## src/rtl/sound_pkg.sv

```systemverilog
// Shared types and melody ROM for the melody player.
//   mp_state_e : player FSM states
//   melody_e   : which melody is selected
//   note_hp()  : raw half-period (50 MHz clk cycles) of a note
//   last_idx() : index of the final note of a melody
package sound_pkg;

  typedef enum logic [1:0] {IDLE, PLAY, GAP} mp_state_e;
  typedef enum logic {MEL_WIN, MEL_LOSE} melody_e;

  // Half-periods in clk cycles at 50 MHz
  localparam logic [16:0] HP_C5 = 17'd47801;
  localparam logic [16:0] HP_E5 = 17'd37936;
  localparam logic [16:0] HP_G5 = 17'd31888;
  localparam logic [16:0] HP_C6 = 17'd23889;
  localparam logic [16:0] HP_G4 = 17'd63776;
  localparam logic [16:0] HP_E4 = 17'd75758;
  localparam logic [16:0] HP_C4 = 17'd95420;

  localparam int unsigned WIN_NOTES  = 4;
  localparam int unsigned LOSE_NOTES = 3;

  function automatic logic [16:0] note_hp(input melody_e mel, input logic [2:0] idx);
    logic [16:0] hp;
    hp = HP_C5;
    if (mel == MEL_WIN) begin
      case (idx)
        3'd0:    hp = HP_C5;
        3'd1:    hp = HP_E5;
        3'd2:    hp = HP_G5;
        default: hp = HP_C6;
      endcase
    end else begin
      case (idx)
        3'd0:    hp = HP_G4;
        3'd1:    hp = HP_E4;
        default: hp = HP_C4;
      endcase
    end
    return hp;
  endfunction

  function automatic logic [2:0] last_idx(input melody_e mel);
    return (mel == MEL_WIN) ? 3'(WIN_NOTES - 1) : 3'(LOSE_NOTES - 1);
  endfunction

endpackage

```

## src/rtl/tone_divider.sv

```systemverilog
// Square-wave generator: counts 0..half_period-1 and toggles tone on each wrap.
//   clk, resetN  : clock, async active-low reset
//   clear        : synchronous clear of counter and tone (takes priority)
//   run          : advance the counter
//   half_period  : half-period in cycles, must be >= 1
//   tone         : registered square-wave output
module tone_divider
  import sound_pkg::*;
(
  input  logic        clk,
  input  logic        resetN,
  input  logic        clear,
  input  logic        run,
  input  logic [16:0] half_period,
  output logic        tone
);

  logic [16:0] r_cnt;
  logic        r_tone;
  logic        w_wrap;

  assign w_wrap = (r_cnt == half_period - 17'd1);

  always_ff @(posedge clk or negedge resetN) begin
    if (!resetN) begin
      r_cnt  <= '0;
      r_tone <= 1'b0;
    end else if (clear) begin
      r_cnt  <= '0;
      r_tone <= 1'b0;
    end else if (run) begin
      if (w_wrap) begin
        r_cnt  <= '0;
        r_tone <= ~r_tone;
      end else begin
        r_cnt <= r_cnt + 17'd1;
      end
    end
  end

  assign tone = r_tone;

endmodule

```

## src/rtl/melody_player.sv

```systemverilog
// Plays a fixed win or lose melody as a square wave.
//   clk, resetN : clock, async active-low reset
//   win, lose   : one-cycle trigger pulses (win has priority, ignored while busy)
//   mute        : forces tone_out low without affecting sequencing
//   tone_out    : square-wave audio
//   busy        : high while a melody is playing
//   note_idx    : index of the current note
//   done        : one-cycle pulse on the last cycle of the last note
module melody_player
  import sound_pkg::*;
#(
  parameter int unsigned NOTE_LEN  = 12_500_000,
  parameter int unsigned GAP_LEN   = 2_500_000,
  parameter int unsigned DIV_SHIFT = 0
) (
  input  logic       clk,
  input  logic       resetN,
  input  logic       win,
  input  logic       lose,
  input  logic       mute,
  output logic       tone_out,
  output logic       busy,
  output logic [2:0] note_idx,
  output logic       done
);

  localparam logic [31:0] NOTE_LAST = 32'(NOTE_LEN - 1);
  localparam logic [31:0] GAP_LAST  = 32'(GAP_LEN - 1);

  mp_state_e   r_state, w_state_d;
  melody_e     r_mel, w_mel_d;
  logic [2:0]  r_note_idx, w_idx_d;
  logic [31:0] r_timer, w_timer_d;
  logic        r_busy, r_done, r_mute;

  logic [16:0] w_hp_raw, w_hp_shift, w_hp;
  logic        w_div_clear;
  logic        w_tone;

  always_comb begin
    w_state_d = r_state;
    w_mel_d   = r_mel;
    w_idx_d   = r_note_idx;
    w_timer_d = r_timer;
    unique case (r_state)
      IDLE: begin
        if (win || lose) begin
          w_mel_d   = win ? MEL_WIN : MEL_LOSE;
          w_idx_d   = 3'd0;
          w_timer_d = '0;
          w_state_d = PLAY;
        end
      end
      PLAY: begin
        if (r_timer == NOTE_LAST) begin
          w_timer_d = '0;
          w_state_d = (r_note_idx == last_idx(r_mel)) ? IDLE : GAP;
        end else begin
          w_timer_d = r_timer + 32'd1;
        end
      end
      GAP: begin
        if (r_timer == GAP_LAST) begin
          w_timer_d = '0;
          w_idx_d   = r_note_idx + 3'd1;
          w_state_d = PLAY;
        end else begin
          w_timer_d = r_timer + 32'd1;
        end
      end
      default: w_state_d = IDLE;
    endcase
  end

  // busy and done are computed from next-state so they are registered yet line up
  // exactly with the cycle they describe.
  always_ff @(posedge clk or negedge resetN) begin
    if (!resetN) begin
      r_state    <= IDLE;
      r_mel      <= MEL_WIN;
      r_note_idx <= 3'd0;
      r_timer    <= '0;
      r_busy     <= 1'b0;
      r_done     <= 1'b0;
      r_mute     <= 1'b0;
    end else begin
      r_state    <= w_state_d;
      r_mel      <= w_mel_d;
      r_note_idx <= w_idx_d;
      r_timer    <= w_timer_d;
      r_busy     <= (w_state_d != IDLE);
      r_done     <= (w_state_d == PLAY) && (w_timer_d == NOTE_LAST) &&
                    (w_idx_d == last_idx(w_mel_d));
      r_mute     <= mute;
    end
  end

  assign w_hp_raw   = note_hp(r_mel, r_note_idx);
  assign w_hp_shift = w_hp_raw >> DIV_SHIFT;
  assign w_hp       = (w_hp_shift == 17'd0) ? 17'd1 : w_hp_shift;

  // Clear on PLAY entry and whenever the next cycle is not PLAY, so every note
  // starts low and tone is 0 in GAP/IDLE.
  assign w_div_clear = (r_state != PLAY) || (w_state_d != PLAY);

  tone_divider u_tone_divider (
    .clk         (clk),
    .resetN      (resetN),
    .clear       (w_div_clear),
    .run         (1'b1),
    .half_period (w_hp),
    .tone        (w_tone)
  );

  assign tone_out = w_tone & ~r_mute;
  assign busy     = r_busy;
  assign note_idx = r_note_idx;
  assign done     = r_done;

endmodule

```

## config.mk

```make
export PLATFORM = ihp-sg13g2
export DESIGN_NAME = melody_player
export DESIGN_NICKNAME = d
export VERILOG_FILES = /design/src/rtl/sound_pkg.sv /design/src/rtl/tone_divider.sv /design/src/rtl/melody_player.sv
export SDC_FILE = /design/constraint.sdc
export NUM_CORES = 1
export LEC_CHECK = 0
export BUFFER_PORTS_ARGS = -buffer_cell sg13g2_buf_2
export CORE_ASPECT_RATIO = 1.4
export CORE_MARGIN = 20
export CORE_UTILIZATION = 60
export CTS_BUF_LIST = sg13g2_buf_8
export CTS_CLUSTER_DIAMETER = 100
export DETAILED_ROUTE_END_ITERATION = 8
export PLACE_DENSITY = 0.81
export SLEW_MARGIN = 10
export SYNTH_ARGS = -nofsm -noshare
export SYNTH_HDL_FRONTEND = slang
export SYNTH_SLANG_ARGS = --single-unit
```

## constraint.sdc

```tcl
create_clock -name clk -period 3.73 [get_ports clk]
set_input_delay 0.1865 -clock clk [delete_from_list [all_inputs] [get_ports clk]]
set_output_delay 0.1865 -clock clk [all_outputs]
set_load 0.01 [all_outputs]
```

---- Yosys cells after proc, flatten, opt, wreduce, memory -nomap -nowiden ----
Index checks and enable logic that the tools add are counted.
W data, S select, Z words.
storage, ports and cells
  input bits .............................. 5
  bits in writable memories ............... 0
  output and inout bits ................... 6
  latch bits .............................. 0
  register bits after elaboration ......... 59
  memories kept ........................... 0
  memory bits (read-only) ................. 0
operators by class
  $mul .................................... 0
  equal/unequal tests ..................... 13
  shift operators ......................... 0
  $lt $le $gt $ge ......................... 0
  reductions and logical operators ........ 9
  mux-type cells .......................... 25
  $add $sub $neg .......................... 4
  divide/modulo/power cells ............... 0
  bitwise logic cells ..................... 3
operators by type and width
  kind                     number
  $mux W32                 3
  $pmux W32 S3             1
  $mux W17                 4
  $eq A32 B24 Y1 const B   2
  $pmux W16 S3             1
  $pmux W17 S2             1
  $add A32 B1 Y32 const B  1
  $eq A32 B22 Y1 const B   1
  $add A17 B1 Y17 const B  1
  $eq A17 B17 Y1           1
  $logic_not A17 Y1        1
  $sub A17 B1 Y17 const B  1
  $mux W2                  4
  $mux W1                  7
  $eq A3 B2 Y1             2
  $mux W3                  2
  $pmux W2 S3              1
  $pmux W3 S2              1
  $eq A2 B1 Y1 const B     2
  $ne A2 B1 Y1 const B     2
  $reduce_bool A2 Y1       2
  $add A3 B1 Y3 const B    1
  $eq A3 B1 Y1 const B     1
  $eq A3 B2 Y1 const B     1
  7 further kinds          10

---- Depth between registers and ports, before layout ----
Gate-level depths: netlist of the first run.
  word-level depth ........................ 9
  mapped depth ............................ 12
  depth with buffers taken out ............ 8

---- Hierarchy ----
From an unflattened synthesis of the first run, not the netlist that was laid out.
unflattened totals
  cells, all modules ...................... 578
  area, all modules ....................... 7966.8 um2
modules (own cells, without submodules)
  module         times used  area each (um2)  seq. area each (um2)  cells each
  melody_player  1           5241.5           2008.5                383
  tone_divider   1           2725.2           881.8                 195

---- Least setup slack after synthesis of the first run ----
No wires, ideal clock.
  path kind ............................... register to register
  start ................................... register r_timer[3]
  end ..................................... register r_done, in the netlist done
  buffers on the path ..................... 3
  data arrival time ....................... 1527 ps
  required time ........................... 3601 ps
  clock period less this slack ............ 1656 ps
  slack ................................... 2074 ps
  stages on the path, launching flop included .. 12
  cells stage by stage .................... dfrbpq_1 buf_8 nand4_1 buf_4 nor4_2 and3_2 nand4_1 or3_1 buf_4 o21ai_1 nand4_1 nor3_2
between the ends
  longest elaborated chain between the ends .. 6
  elaborated cells between the ends (all ways) .. 17
  classes of those cells .................. add/sub (1); eq/ne (5); mux (9); reduce/logical (2)
ends and longest elaborated chain
  item                                                   RTL line                                  source
  start: declaration                                     melody_player.sv:33                       logic [31:0] r_timer, w_timer_d;
  start signal: assignment                               melody_player.sv:90                       r_timer <= w_timer_d;
  $add A32 B1 Y32, or another cell as far along          melody_player.sv:59, melody_player.sv:68
  $mux W32, or another cell as far along                 melody_player.sv:63                       if (r_timer == GAP_LAST) begin
  $pmux W32 S3 / $pmux W2 S3 (equally long branches)     melody_player.sv:45                       unique case (r_state)
  $eq A32 B24 Y1 / $eq A2 B1 Y1 (equally long branches)  melody_player.sv:92                       r_done <= (w_state_d == PLAY) && (w_timer_d == NOTE_LAST) &&
  $logic_and A1 B1 Y1                                    melody_player.sv:92
  $logic_and A1 B1 Y1 *                                  melody_player.sv:92
  end signal: assignment                                 melody_player.sv:92
  end: declaration                                       melody_player.sv:34                       logic r_busy, r_done, r_mute;
Every way passes the cells marked *; elsewhere a longest branch is shown, timed or not.
A chain may end at the register's enable or synchronous reset.

---- Worst setup path in the final report of the first run ----
  start ................................... register r_state[0]
  end ..................................... register r_done, in the netlist done
between the ends
  longest elaborated chain between the ends .. 5
  elaborated cells between the ends (all ways) .. 16
  classes of those cells .................. eq/ne (5); mux (8); reduce/logical (3)
ends and longest elaborated chain
  item                                                        RTL line                                  source
  start: declaration                                          melody_player.sv:30                       mp_state_e r_state, w_state_d;
  start signal: assignment                                    melody_player.sv:87                       r_state <= w_state_d;
  $eq A2 B2 Y1, or another cell as far along                  melody_player.sv:45
  $pmux W32 S3, or another cell as far along                  melody_player.sv:45
  $eq A32 B24 Y1, or another cell as far along                melody_player.sv:92
  $logic_and A1 B1 Y1 / $eq A3 B2 Y1 (equally long branches)  melody_player.sv:92, melody_player.sv:93
  $logic_and A1 B1 Y1 *                                       melody_player.sv:92
Marks and branches as above.

==> run metrics, run 1 <==
Main synth FF type=dfrbpq_1; RSZ-0062 raised after global routing=no; io pins=11; Fin Setup TNS=0 ps; Peak VDD IR=0.00174 V; dpl cell area=between 7000 and 8000 um^2; clock sink total=a little under 60; Root Buffer=buf_8; DRC viols=0; WP data required=approximately 3800 ps; number of port buffers=10; slowest stage cell on the critical path=xnor2_1; Final setup viols=0; critical path launch point type=flip-flop; Die Height=174 um; worst path cell trace=buf_1 > buf_1 > xnor2_1 > nor4_2 > and3_2 > nand4_1 > or3_1 > o21ai_1 > nand4_1 > nor3_2; DRT Wirelength=14900 um; area growth from synthesis to layout=2.43%; initial core utilization=a little over three fifths; largest net degree at the start of global routing=17; TritonCTS clock tree=done; Synth cell types=32; Die Width=approximately 140 um; Detail Route Antenna Nets=0; status=finished with violations; Max Clock Skew=5.77 ps; Core ar.=12200 um^2; final worst setup slack=approximately 1500 ps; worst skew pair latency=220 ps; synthesized instance count=550; yosys warns=1; vias per cell=7.39; Setup Buffers After CTS=0; Worst R2R Setup Slack=between 1500 and 2000 ps; First DRT Iteration DRCs=405; CP arrival=2300 ps; Max stage delay on crit path=250 ps; CTS max path bufs=2; Avg Cell Area, Syn=~14 um^2; Period minus WS final=approximately 2200 ps; Worst-Margin Slew=between 300 and 400 ps; Worst slew margin=85.0%; overall routing resource usage=8.90%; busiest grt layer=Metal2; Max H-tree Level=4; DR vias=4148; hold buffers post-CTS=0; Worst-path clk slew=around 30 ps; CTS buffer count=17; Tapcells=0; post-layout net count=563; Top Family by Delay on Critical Path=simple AND/OR/NAND/NOR gates; mapped cell area=around 7700 um^2; crit path max fanout=8; Initial DRT Pass Iterations=5; die footprint=about 24000 um^2; grt ovf=0; GR Metal4 Demand/Resource=1.22%; syn nets=roughly 560; Fin. Hold Viols=0; post-DP HPWL=11500 um; Antenna Cells=0; Leakage=318 nW; max-fanout violation count=1; fill cell count=600; post-synthesis sequential area ratio=between 30 and 40%; fmax=approximately 0.45 GHz; Final GP Congestion=0.530; site row count=34; power density of the placed cells=172 nW/um^2; failing checks=max-fanout violations; antenna violations before repair=0; layout cell share with drive strength beyond 1=5.88%; Worst Path Buf+Inv=2; DP Worst Slack=1590 ps; CP endpoint kind=flip-flop; crit share post-route=59.3%; vias in the first global route=3619; Crit Path Class=flip-flop to flip-flop; Final Instance Area=approximately 7900 um^2; Final Max Tran Viols=0; grt Metal2 use=25.3%; Yosys reg bits=59; first-pass GRT wire length=roughly 24000 um; Final Util=64.4%; # resized after CTS=0; max cap viols=0; Avg WL per Cell=26.6 um; Hold Crit Class=input port to flip-flop; Metal3 Resource Use GR=10.7%
## worst reg2reg max path, delay by kind of cell (launching register included)
kind | cells | stage delay [ps]
simple gates | 6 | 1170
buf+inv | 2 | 340
xor+xnor | 1 | 250
flops | 1 | 180
compound gates | 1 | 130
## sequential cells by signal, indices dropped and copies added, names as in the netlist
register and count:
busy 1, done 1, note_idx 3, r_mel 1
r_mute 1, r_state 2, r_timer 32, u_tone_divider.r_cnt 17
u_tone_divider.tone 1
## worst paths after layout
path	depth (start not counted)	endpoint	startpoint
max	10	done$_DFF_PN0_	r_state[0]$_DFF_PN0_
max in group asynchronous	4	u_tone_divider.r_cnt[9]$_DFF_PN0_	resetN
min reg2reg	1	r_timer[0]$_DFF_PN0_	r_timer[0]$_DFF_PN0_
min	1	r_mute$_DFF_PN0_	mute
min in group asynchronous	1	r_timer[17]$_DFF_PN0_	resetN
max reg2reg	10	done$_DFF_PN0_	r_state[0]$_DFF_PN0_
## layout by cell type (no fill, tap or decap), types with 6 or more instances in the layout
cell,synthesis,final
dfrbpq_1,59,59
nand2_1,45,45
nor2_1,58,58
nor2b_1,14,14
o21ai_1,54,54
xnor2_1,15,15
nand2b_1,20,20
mux2_1,8,8
nor4_1,18,18
and4_1,6,6
a22oi_1,12,12
xor2_1,10,10
buf_2,25,10
a21o_1,7,7
buf_1,24,39
a21oi_1,22,22
and2_1,11,11
or2_1,7,7
a221oi_1,7,7
buf_8,6,17
nor3_1,12,12
or4_1,6,6
nand4_1,23,23
nand3_1,39,39
inv_1,20,25
## logic make-up after synthesis
kind of cell	Yosys count	share of synthesized area, %
flip-flops	59	37.6
multiplexers	8	1.89
buffers and inverters	80	9.43
AO/OA/AOI/OAI	102	13.2
AND/OR/NAND/NOR	276	33.2
XOR/XNOR	25	4.73
## routing by layer
| metal | share of wire [%] | routed length [um] |
|---|---|---|
| Metal2 | 53 | 7840 |
| Metal3 | 35 | 5150 |
| Metal4 | 13 | 1900 |
| Metal5 | 0.23 | 34 |
## through the flow
stage | hold slack [ps] | power, W | cells
2_1_floorplan | 219 | 0.000823 | 550
3_3_place_gp | 277 | 0.000834 | 539
3_5_place_dp | 279 | 0.000834 | 539
4_1_cts | 37.5 | 0.00136 | 561
5_1_grt | 24.8 | 0.00139 | 561
6_report | 49.8 | 0.00135 | 561
## report_power, final
| group | internal (W) | switching, W | total [W] |
|---|---|---|---|
| clock | 0.000334 | 0.000189 | 0.000523 |
| combinational | 0.00000273 | 0.00000943 | 0.0000122 |
| sequential | 0.000815 | 0.0000000722 | 0.000815 |
## cell usage after synthesis (3+ instances only)
library cell	count	share of area, %
buf_2	25	3.0
xor2_1	10	1.9
a21o_1	7	1.2
and4_1	6	1.1
and3_1	4	0.66
nor3_2	3	0.64
or3_1	3	0.50
nor4_1	18	2.6
nand3b_1	4	0.66
and2_1	11	1.3
inv_1	20	1.4
o21ai_1	54	6.4
nand4_1	23	3.3
xnor2_1	15	2.8
buf_4	5	0.95
buf_1	24	2.3
nand2b_1	20	2.4
a221oi_1	7	1.3
dfrbpq_1	59	38
or4_1	6	1.1
a22oi_1	12	1.7
buf_8	6	1.8
or2_1	7	0.83
nor3_1	12	1.4
nand3_1	39	4.6
a21oi_1	22	2.6
nand2_1	45	4.3
nor2b_1	14	1.7
mux2_1	8	1.9
nor2_1	58	5.5
## cell type report
cell class	instances	area (um^2)	share of cell area [%]
repair buffers	49	374	4.75
clock buffers	17	401	5.10
inverters	20	109	1.38
flip-flops and latches	59	2890	36.7
clock inverters	5	27.2	0.346
multi-input cells	411	4070	51.7
(Power assumes the default switching activity.)
==> run 2, diff against run 1 <==
==> constraint.sdc (replaced) <==
create_clock -name clk -period 2.08 [get_ports clk]
set_input_delay 0.104 -clock clk [delete_from_list [all_inputs] [get_ports clk]]
set_output_delay 0.104 -clock clk [all_outputs]
set_load 0.01 [all_outputs]
==> run 2 against run 1 <==
  * The flow still finishes with violations (max-fanout violations)
  * Non-clock buffer count up 23
  * Clock skew fell by 0.69 ps
  * Maximum frequency rose by 11%
  * Sequential power increased by 79%
  * Cell area grew 2.4%
  * Worst setup slack lost 1400 ps
  * Utilization is 1.6 points higher
  * Clock power rose by 79%
  * First-iteration DRC count increased by 6.2%
  * Critical path type unchanged
  * Highest routed layer unchanged
==> run metrics, run 2 (synthesis gave the netlist of run 1 again) <==
Worst R2R Setup Slack=100 ps (was 1520 ps); R2R cell count=8 (was 10); CP endpoint kind=flip-flop (unchanged); worst skew pair latency=230 ps (was 220 ps); Die Width=136 um (unchanged); worst r2r src=r_timer[22]$_DFF_PN0_ (was r_state[0]$_DFF_PN0_); Avg WL per Cell=27.3 um (was 26.6 um); DR vias=4253 (was 4148); Worst-path clk slew=30 ps (about the same); clock sink total=59 (unchanged); io pins=11 (unchanged); crit path max fanout=6 (was 8); DRT Wirelength=15900 um (was 14900 um); dpl cell area=7540 um^2 (was 7440 um^2); most frequent cells in the layout=dfrbpq_1 (59), nor2_1 (58), buf_1 (58), o21ai_1 (54), nand2_1 (45) (was dfrbpq_1 (59), nor2_1 (58), o21ai_1 (54), nand2_1 (45)); status=finished with violations (unchanged); Final Max Tran Viols=0 (unchanged); critical path launch point type=flip-flop (unchanged); max-fanout violation count=1 (unchanged); slowest stage cell on the critical path=nand4_1 (was xnor2_1); TritonCTS clock tree=done (unchanged); Max H-tree Level=4 (unchanged); Die Height=174 um (unchanged); CTS buffer count=17 (unchanged); post-layout net count=586 (was 563); HP Start=win (was mute); Worst Path Buf+Inv=0 (was 2); Top Family by Delay on Critical Path=simple AND/OR/NAND/NOR gates (unchanged); site row count=34 (unchanged); Worst-Margin Slew=374 ps (was 375 ps); CTS max path bufs=2 (unchanged); Detail Route Antenna Nets=0 (unchanged); layout cell share with drive strength beyond 1=6.16% (was 5.88%); Core ar.=12200 um^2 (unchanged); Fin. Hold Viols=0 (unchanged); Hold Crit Class=input port to flip-flop (unchanged); DRC viols=0 (unchanged); Final Instance Area=8060 um^2 (was 7870 um^2); Fin Setup TNS=0 ps (unchanged); Crit Path Class=flip-flop to flip-flop (unchanged); grt ovf=0 (unchanged); hold path cells=2 (was 1); Cells after DPL=553 (was 539); First DRT Iteration DRCs=430 (was 405); Metal4 wirelength from detailed routing=2070 um (was 1900 um); Max stage delay on crit path=380 ps (was 250 ps); reg2reg end=done$_DFF_PN0_ (unchanged); Max Clock Skew=5.07 ps (was 5.77 ps); max reg flops=32 (unchanged); Final setup viols=0 (unchanged); CP arrival=2080 ps (was 2300 ps); worst path cell trace=nor4_1 > nand4_1 > or2_1 > nor4_1 > mux2_1 > nor2_1 > nand4_1 > nor3_2 (was buf_1 > buf_1 > xnor2_1 > nor4_2 > and3_2 > nand4_1 > or3_1 > o21ai_1 > nand4_1 > nor3_2); die footprint=23600 um^2 (unchanged); crit share post-route=95.4% (was 59.3%); largest net degree at the start of global routing=17 (unchanged); overall routing resource usage=9.51% (was 8.90%); fmax=0.504 GHz (was 0.452 GHz); Tapcells=0 (unchanged); max cap viols=0 (unchanged); failing checks=max-fanout violations (unchanged); Endpoint, Worst Hold=r_mel$_DFF_PN0_ (was r_mute$_DFF_PN0_); power density of the placed cells=301 nW/um^2 (was 172 nW/um^2); Root Buffer=buf_8 (unchanged); Final Instance Count excl. Fillers=584 (was 561); Peak VDD IR=0.00416 V (was 0.00174 V); wire length on Metal2=8540 um (was 7840 um); post-DP HPWL=12100 um (was 11500 um); Metal3 WL post-DR=5320 um (was 5150 um); commonest non-fill, non-tap cell in the layout=dfrbpq_1 (unchanged); Final GP Congestion=0.493 (was 0.530); WP data required=2170 ps (was 3820 ps); Leakage=297 nW (was 318 nW); antenna violations before repair=0 (unchanged); Most flops, register=r_timer (unchanged); vias in the first global route=3771 (was 3619); Antenna Cells=0 (unchanged); area growth from synthesis to layout=4.94% (was 2.43%); first-pass GRT wire length=25000 um (was 23600 um); Period minus WS final=1980 ps (was 2210 ps); number of port buffers=10 (unchanged); initial core utilization=62.9% (unchanged); Initial DRT Pass Iterations=5 (unchanged); Worst slew margin=85.1% (was 85.0%); vias per cell=7.28 (was 7.39)
==> run 2: per-layer routing <==
| layer | vias to the layer above | track usage [%] | share of wire, % |
|---|---|---|---|
| Metal5 | - | 0 | 0.013 |
| Metal1 | 2029 | - | - |
| Metal2 | 1918 | 27.5 | 54 |
| Metal3 | 302 | 11.0 | 33 |
| Metal4 | 4 | 1.32 | 13 |
==> run 2: per-stage QoR <==
stage	hold slack (ps)	total power (W)	util, %	setup WS, ps
5_1_grt	85.1	0.00248	66.0	-0.418
6_report	89.1	0.00242	66.0	95.7
3_3_place_gp	195	0.00150	61.7	98.6
3_5_place_dp	198	0.00150	61.7	86.7
4_1_cts	69.6	0.00243	65.4	83.8
2_1_floorplan	136	0.00148	-	424
==> run 2: cell type report <==
| class | instances | area [um^2] |
|---|---|---|
| Inverter | 20 | 109 |
| Clock inverter | 5 | 27.2 |
| Fill cell | 642 | 4150 |
| Timing Repair Buffer | 72 | 566 |
| Clock buffer | 17 | 401 |
| Sequential cell | 59 | 2890 |
| Multi-Input combinational cell | 411 | 4070 |
==> run 2: how the worst max path moves through the flow <==
stage                               start        endpoint  slack, ps  cells after the start
global route        r_timer[22]$_DFF_PN0_  done$_DFF_PN0_       -0.4                      8
CTS                 r_timer[30]$_DFF_PN0_  done$_DFF_PN0_         80                      8
detailed placement  r_timer[30]$_DFF_PN0_  done$_DFF_PN0_         90                      8
global placement    r_timer[31]$_DFF_PN0_  done$_DFF_PN0_        100                      8
finish              r_timer[22]$_DFF_PN0_  done$_DFF_PN0_        100                      8
floorplan            r_timer[3]$_DFF_PN0_  done$_DFF_PN0_        420                     11
==> run 2: repair_timing <==
action | in CTS | in global routing
endpoints found under the hold margin | 1 | 0
hold buffers | 1 | 0
resized for setup | 0 | 0
endpoints found under the setup margin | 0 | 5
setup buffers | 0 | 8
==> run 2: where the power goes <==
group	internal [W]	switching, W
clock network	0.000600	0.000338
logic	0.00000591	0.0000184
registers	0.00146	0.000000150
total	0.00207	0.000356
==> run 3, diff against run 2 <==
--- a/config.mk
+++ b/config.mk
@@ -7,12 +7,12 @@
 export LEC_CHECK = 0
 export BUFFER_PORTS_ARGS = -buffer_cell sg13g2_buf_2
 export CORE_ASPECT_RATIO = 1.4
-export CORE_MARGIN = 20
 export CORE_UTILIZATION = 60
 export CTS_BUF_LIST = sg13g2_buf_8
 export CTS_CLUSTER_DIAMETER = 100
 export DETAILED_ROUTE_END_ITERATION = 8
 export PLACE_DENSITY = 0.81
+export SETUP_SLACK_MARGIN = 0.5
 export SLEW_MARGIN = 10
 export SYNTH_ARGS = -nofsm -noshare
 export SYNTH_HDL_FRONTEND = slang
==> constraint.sdc (replaced) <==
create_clock -name clk -period 2.35 [get_ports clk]
set_input_delay 0.1175 -clock clk [delete_from_list [all_inputs] [get_ports clk]]
set_output_delay 0.1175 -clock clk [all_outputs]
set_load 0.01 [all_outputs]
==> run 3 against run 2 <==
  * The run still ends with max-fanout violations unresolved
  * Clock-buffer cell count unchanged
  * Final cell count grew 0.51%
  * Die area down 6.5%
  * Critical path type unchanged
==> run metrics, run 3 (synthesis gave the netlist of run 1 again) <==
R2R cell count=9 (was 8); crit path capture=done$_DFF_PN0_ (unchanged); TritonCTS clock tree=done (unchanged); max-fanout violation count=1 (unchanged); commonest non-fill, non-tap cell in the layout=dfrbpq_1 (unchanged); wire length on Metal2=7990 um (was 8540 um); vias in the first global route=3834 (was 3771); first-pass GRT wire length=24700 um (was 25000 um); number of port buffers=10 (unchanged); Worst slew margin=88.1% (was 85.1%); CTS max path bufs=2 (unchanged); site row count=35 (was 34); crit path max fanout=8 (was 6); CTS buffer count=17 (unchanged); Die Height=169 um (was 174 um); Reg area=2890 um^2 (about the same); slowest stage cell on the critical path=or4_1 (was nand4_1); largest net degree at the start of global routing=17 (unchanged); WP data required=2440 ps (was 2170 ps); Hold WS=107 ps (was 89.1 ps); die footprint=22100 um^2 (was 23600 um^2); Final GP Congestion=0.492 (was 0.493); area growth from synthesis to layout=6.28% (was 4.94%); post-layout net count=589 (was 586); CP endpoint kind=flip-flop (unchanged); DR vias=4253 (unchanged); overall routing resource usage=9.90% (was 9.51%); Leakage=315 nW (was 297 nW); Cells after DPL=544 (was 553); Initial DRT Pass Iterations=4 (was 5); Period minus WS final=1870 ps (was 1980 ps); crit share post-route=79.6% (was 95.4%); grt ovf=0 (unchanged); First DRT Iteration DRCs=389 (was 430); initial core utilization=61.1% (was 62.9%); Detail Route Antenna Nets=0 (unchanged); Worst R2R Setup Slack=480 ps (was 100 ps); Peak VDD IR=0.00216 V (was 0.00416 V); fmax=0.535 GHz (was 0.504 GHz); CP arrival=1960 ps (was 2080 ps); Max Clock Skew=7.47 ps (was 5.07 ps); failing checks=max-fanout violations (unchanged); DRT Wirelength=15300 um (was 15900 um); Worst-Margin Slew=297 ps (was 374 ps); Root Buffer=buf_8 (unchanged); Final setup viols=0 (unchanged); Most flops, register=r_timer (unchanged); clock sink total=59 (unchanged); Hold Crit Class=input port to flip-flop (unchanged); worst r2r src=r_timer[1]$_DFF_PN0_ (was r_timer[22]$_DFF_PN0_); Worst-path clk slew=30 ps (about the same); worst skew pair latency=230 ps (about the same); area of the multi-input gates=4100 um^2 (was 4070 um^2); fill cell count=666 (was 642); critical path launch point type=flip-flop (unchanged); Fin. Hold Viols=0 (unchanged); reg2reg end=done$_DFF_PN0_ (unchanged); Crit Path Class=flip-flop to flip-flop (unchanged); Final Max Tran Viols=0 (unchanged); power density of the placed cells=262 nW/um^2 (was 301 nW/um^2); Max stage delay on crit path=330 ps (was 380 ps); Tapcells=0 (unchanged); Metal3 WL post-DR=5420 um (was 5320 um); DRC viols=0 (unchanged); most frequent cells in the layout=dfrbpq_1 (58), nor2_1 (56), o21ai_1 (54), buf_1 (52), nand2_1 (44) (was dfrbpq_1 (59), nor2_1 (58), buf_1 (58), o21ai_1 (54), nand2_1 (45)); Core ar.=12600 um^2 (was 12200 um^2); Fin Setup TNS=0 ps (unchanged); Avg WL per Cell=26.1 um (was 27.3 um); layout cell share with drive strength beyond 1=9.03% (was 6.16%); io pins=11 (unchanged); max cap viols=0 (unchanged); origin of the worst setup path=r_timer[1]$_DFF_PN0_ (was r_timer[22]$_DFF_PN0_); post-DP HPWL=11600 um (was 12100 um); vias per cell=7.25 (was 7.28); Antenna Cells=0 (unchanged); Final Instance Count excl. Fillers=587 (was 584); Die Width=131 um (was 136 um); Max H-tree Level=4 (unchanged); max reg flops=32 (unchanged); RSZ-0062 raised after global routing=yes; Metal4 wirelength from detailed routing=1900 um (was 2070 um); antenna violations before repair=0 (unchanged); status=finished with violations (unchanged); worst path cell trace=nand3_1 > buf_1 > or4_1 > nor3_2 > and2_1 > o21ai_1 > nand3_1 > nand4_1 > nor3_2 (was nor4_1 > nand4_1 > or2_1 > nor4_1 > mux2_1 > nor2_1 > nand4_1 > nor3_2)
run 3: how the worst min path moves through the flow:
| stage | from | slack [ps] | endpoint | cells past startpoint |
|---|---|---|---|---|
| after global placement | mute | 210 | r_mute$_DFF_PN0_ | 1 |
| after CTS | win | 100 | r_mel$_DFF_PN0_ | 2 |
| after detailed placement | mute | 210 | r_mute$_DFF_PN0_ | 1 |
| after global routing | win | 100 | r_mel$_DFF_PN0_ | 2 |
| after floorplan | mute | 150 | r_mute$_DFF_PN0_ | 0 |
| final | win | 110 | r_mel$_DFF_PN0_ | 2 |
run 3: what timing repair did:
action	CTS	global route
setup buffers	13	7
hold buffers	1	0
gates resized for setup	6	7
pin swaps	5	4
endpoints found under the hold margin	1	0
setup endpoints to repair	8	20
run 3: cell type report:
type                       count  share of cell area [%]
inverter                      20                    1.33
sequential                    59                    35.4
clock buffer                  17                    4.91
multi-input combinational    411                    50.3
timing repair buffer          75                    7.71
clock inverter                 5                   0.333
run 3: critical path, delay by kind of cell, from the launching register on:
| kind | cells | cell delay (ps) |
|---|---|---|
| simple gates | 7 | 1220 |
| flops | 1 | 250 |
| buf+inv | 1 | 190 |
| compound gates | 1 | 60 |
run 3: metal layers:
layer | vias up | GRT usage [%] | share of wire, %
Metal1 | 2028 | - | -
Metal3 | 285 | 11.7 | 35
Metal5 | - | 0 | 0.013
Metal4 | 2 | 0.821 | 12
Metal2 | 1938 | 29.8 | 52
run 3: through the flow:
step | power [W] | area [um^2] | setup WS (ps) | util [%]
floorplan | 0.00131 | 7680 | 694 | -
global placement | 0.00132 | 7480 | 351 | 59.5
detailed placement | 0.00132 | 7480 | 306 | 59.5
CTS | 0.00215 | 8070 | 501 | 64.2
global route | 0.00220 | 8160 | 369 | 64.9
finish | 0.00214 | 8160 | 480 | 64.9
run 3: where the power goes:
group	switching [W]	internal (W)
clock network	0.000295	0.000531
registers	0.000000108	0.00129
logic	0.0000158	0.00000523
total	0.000311	0.00183
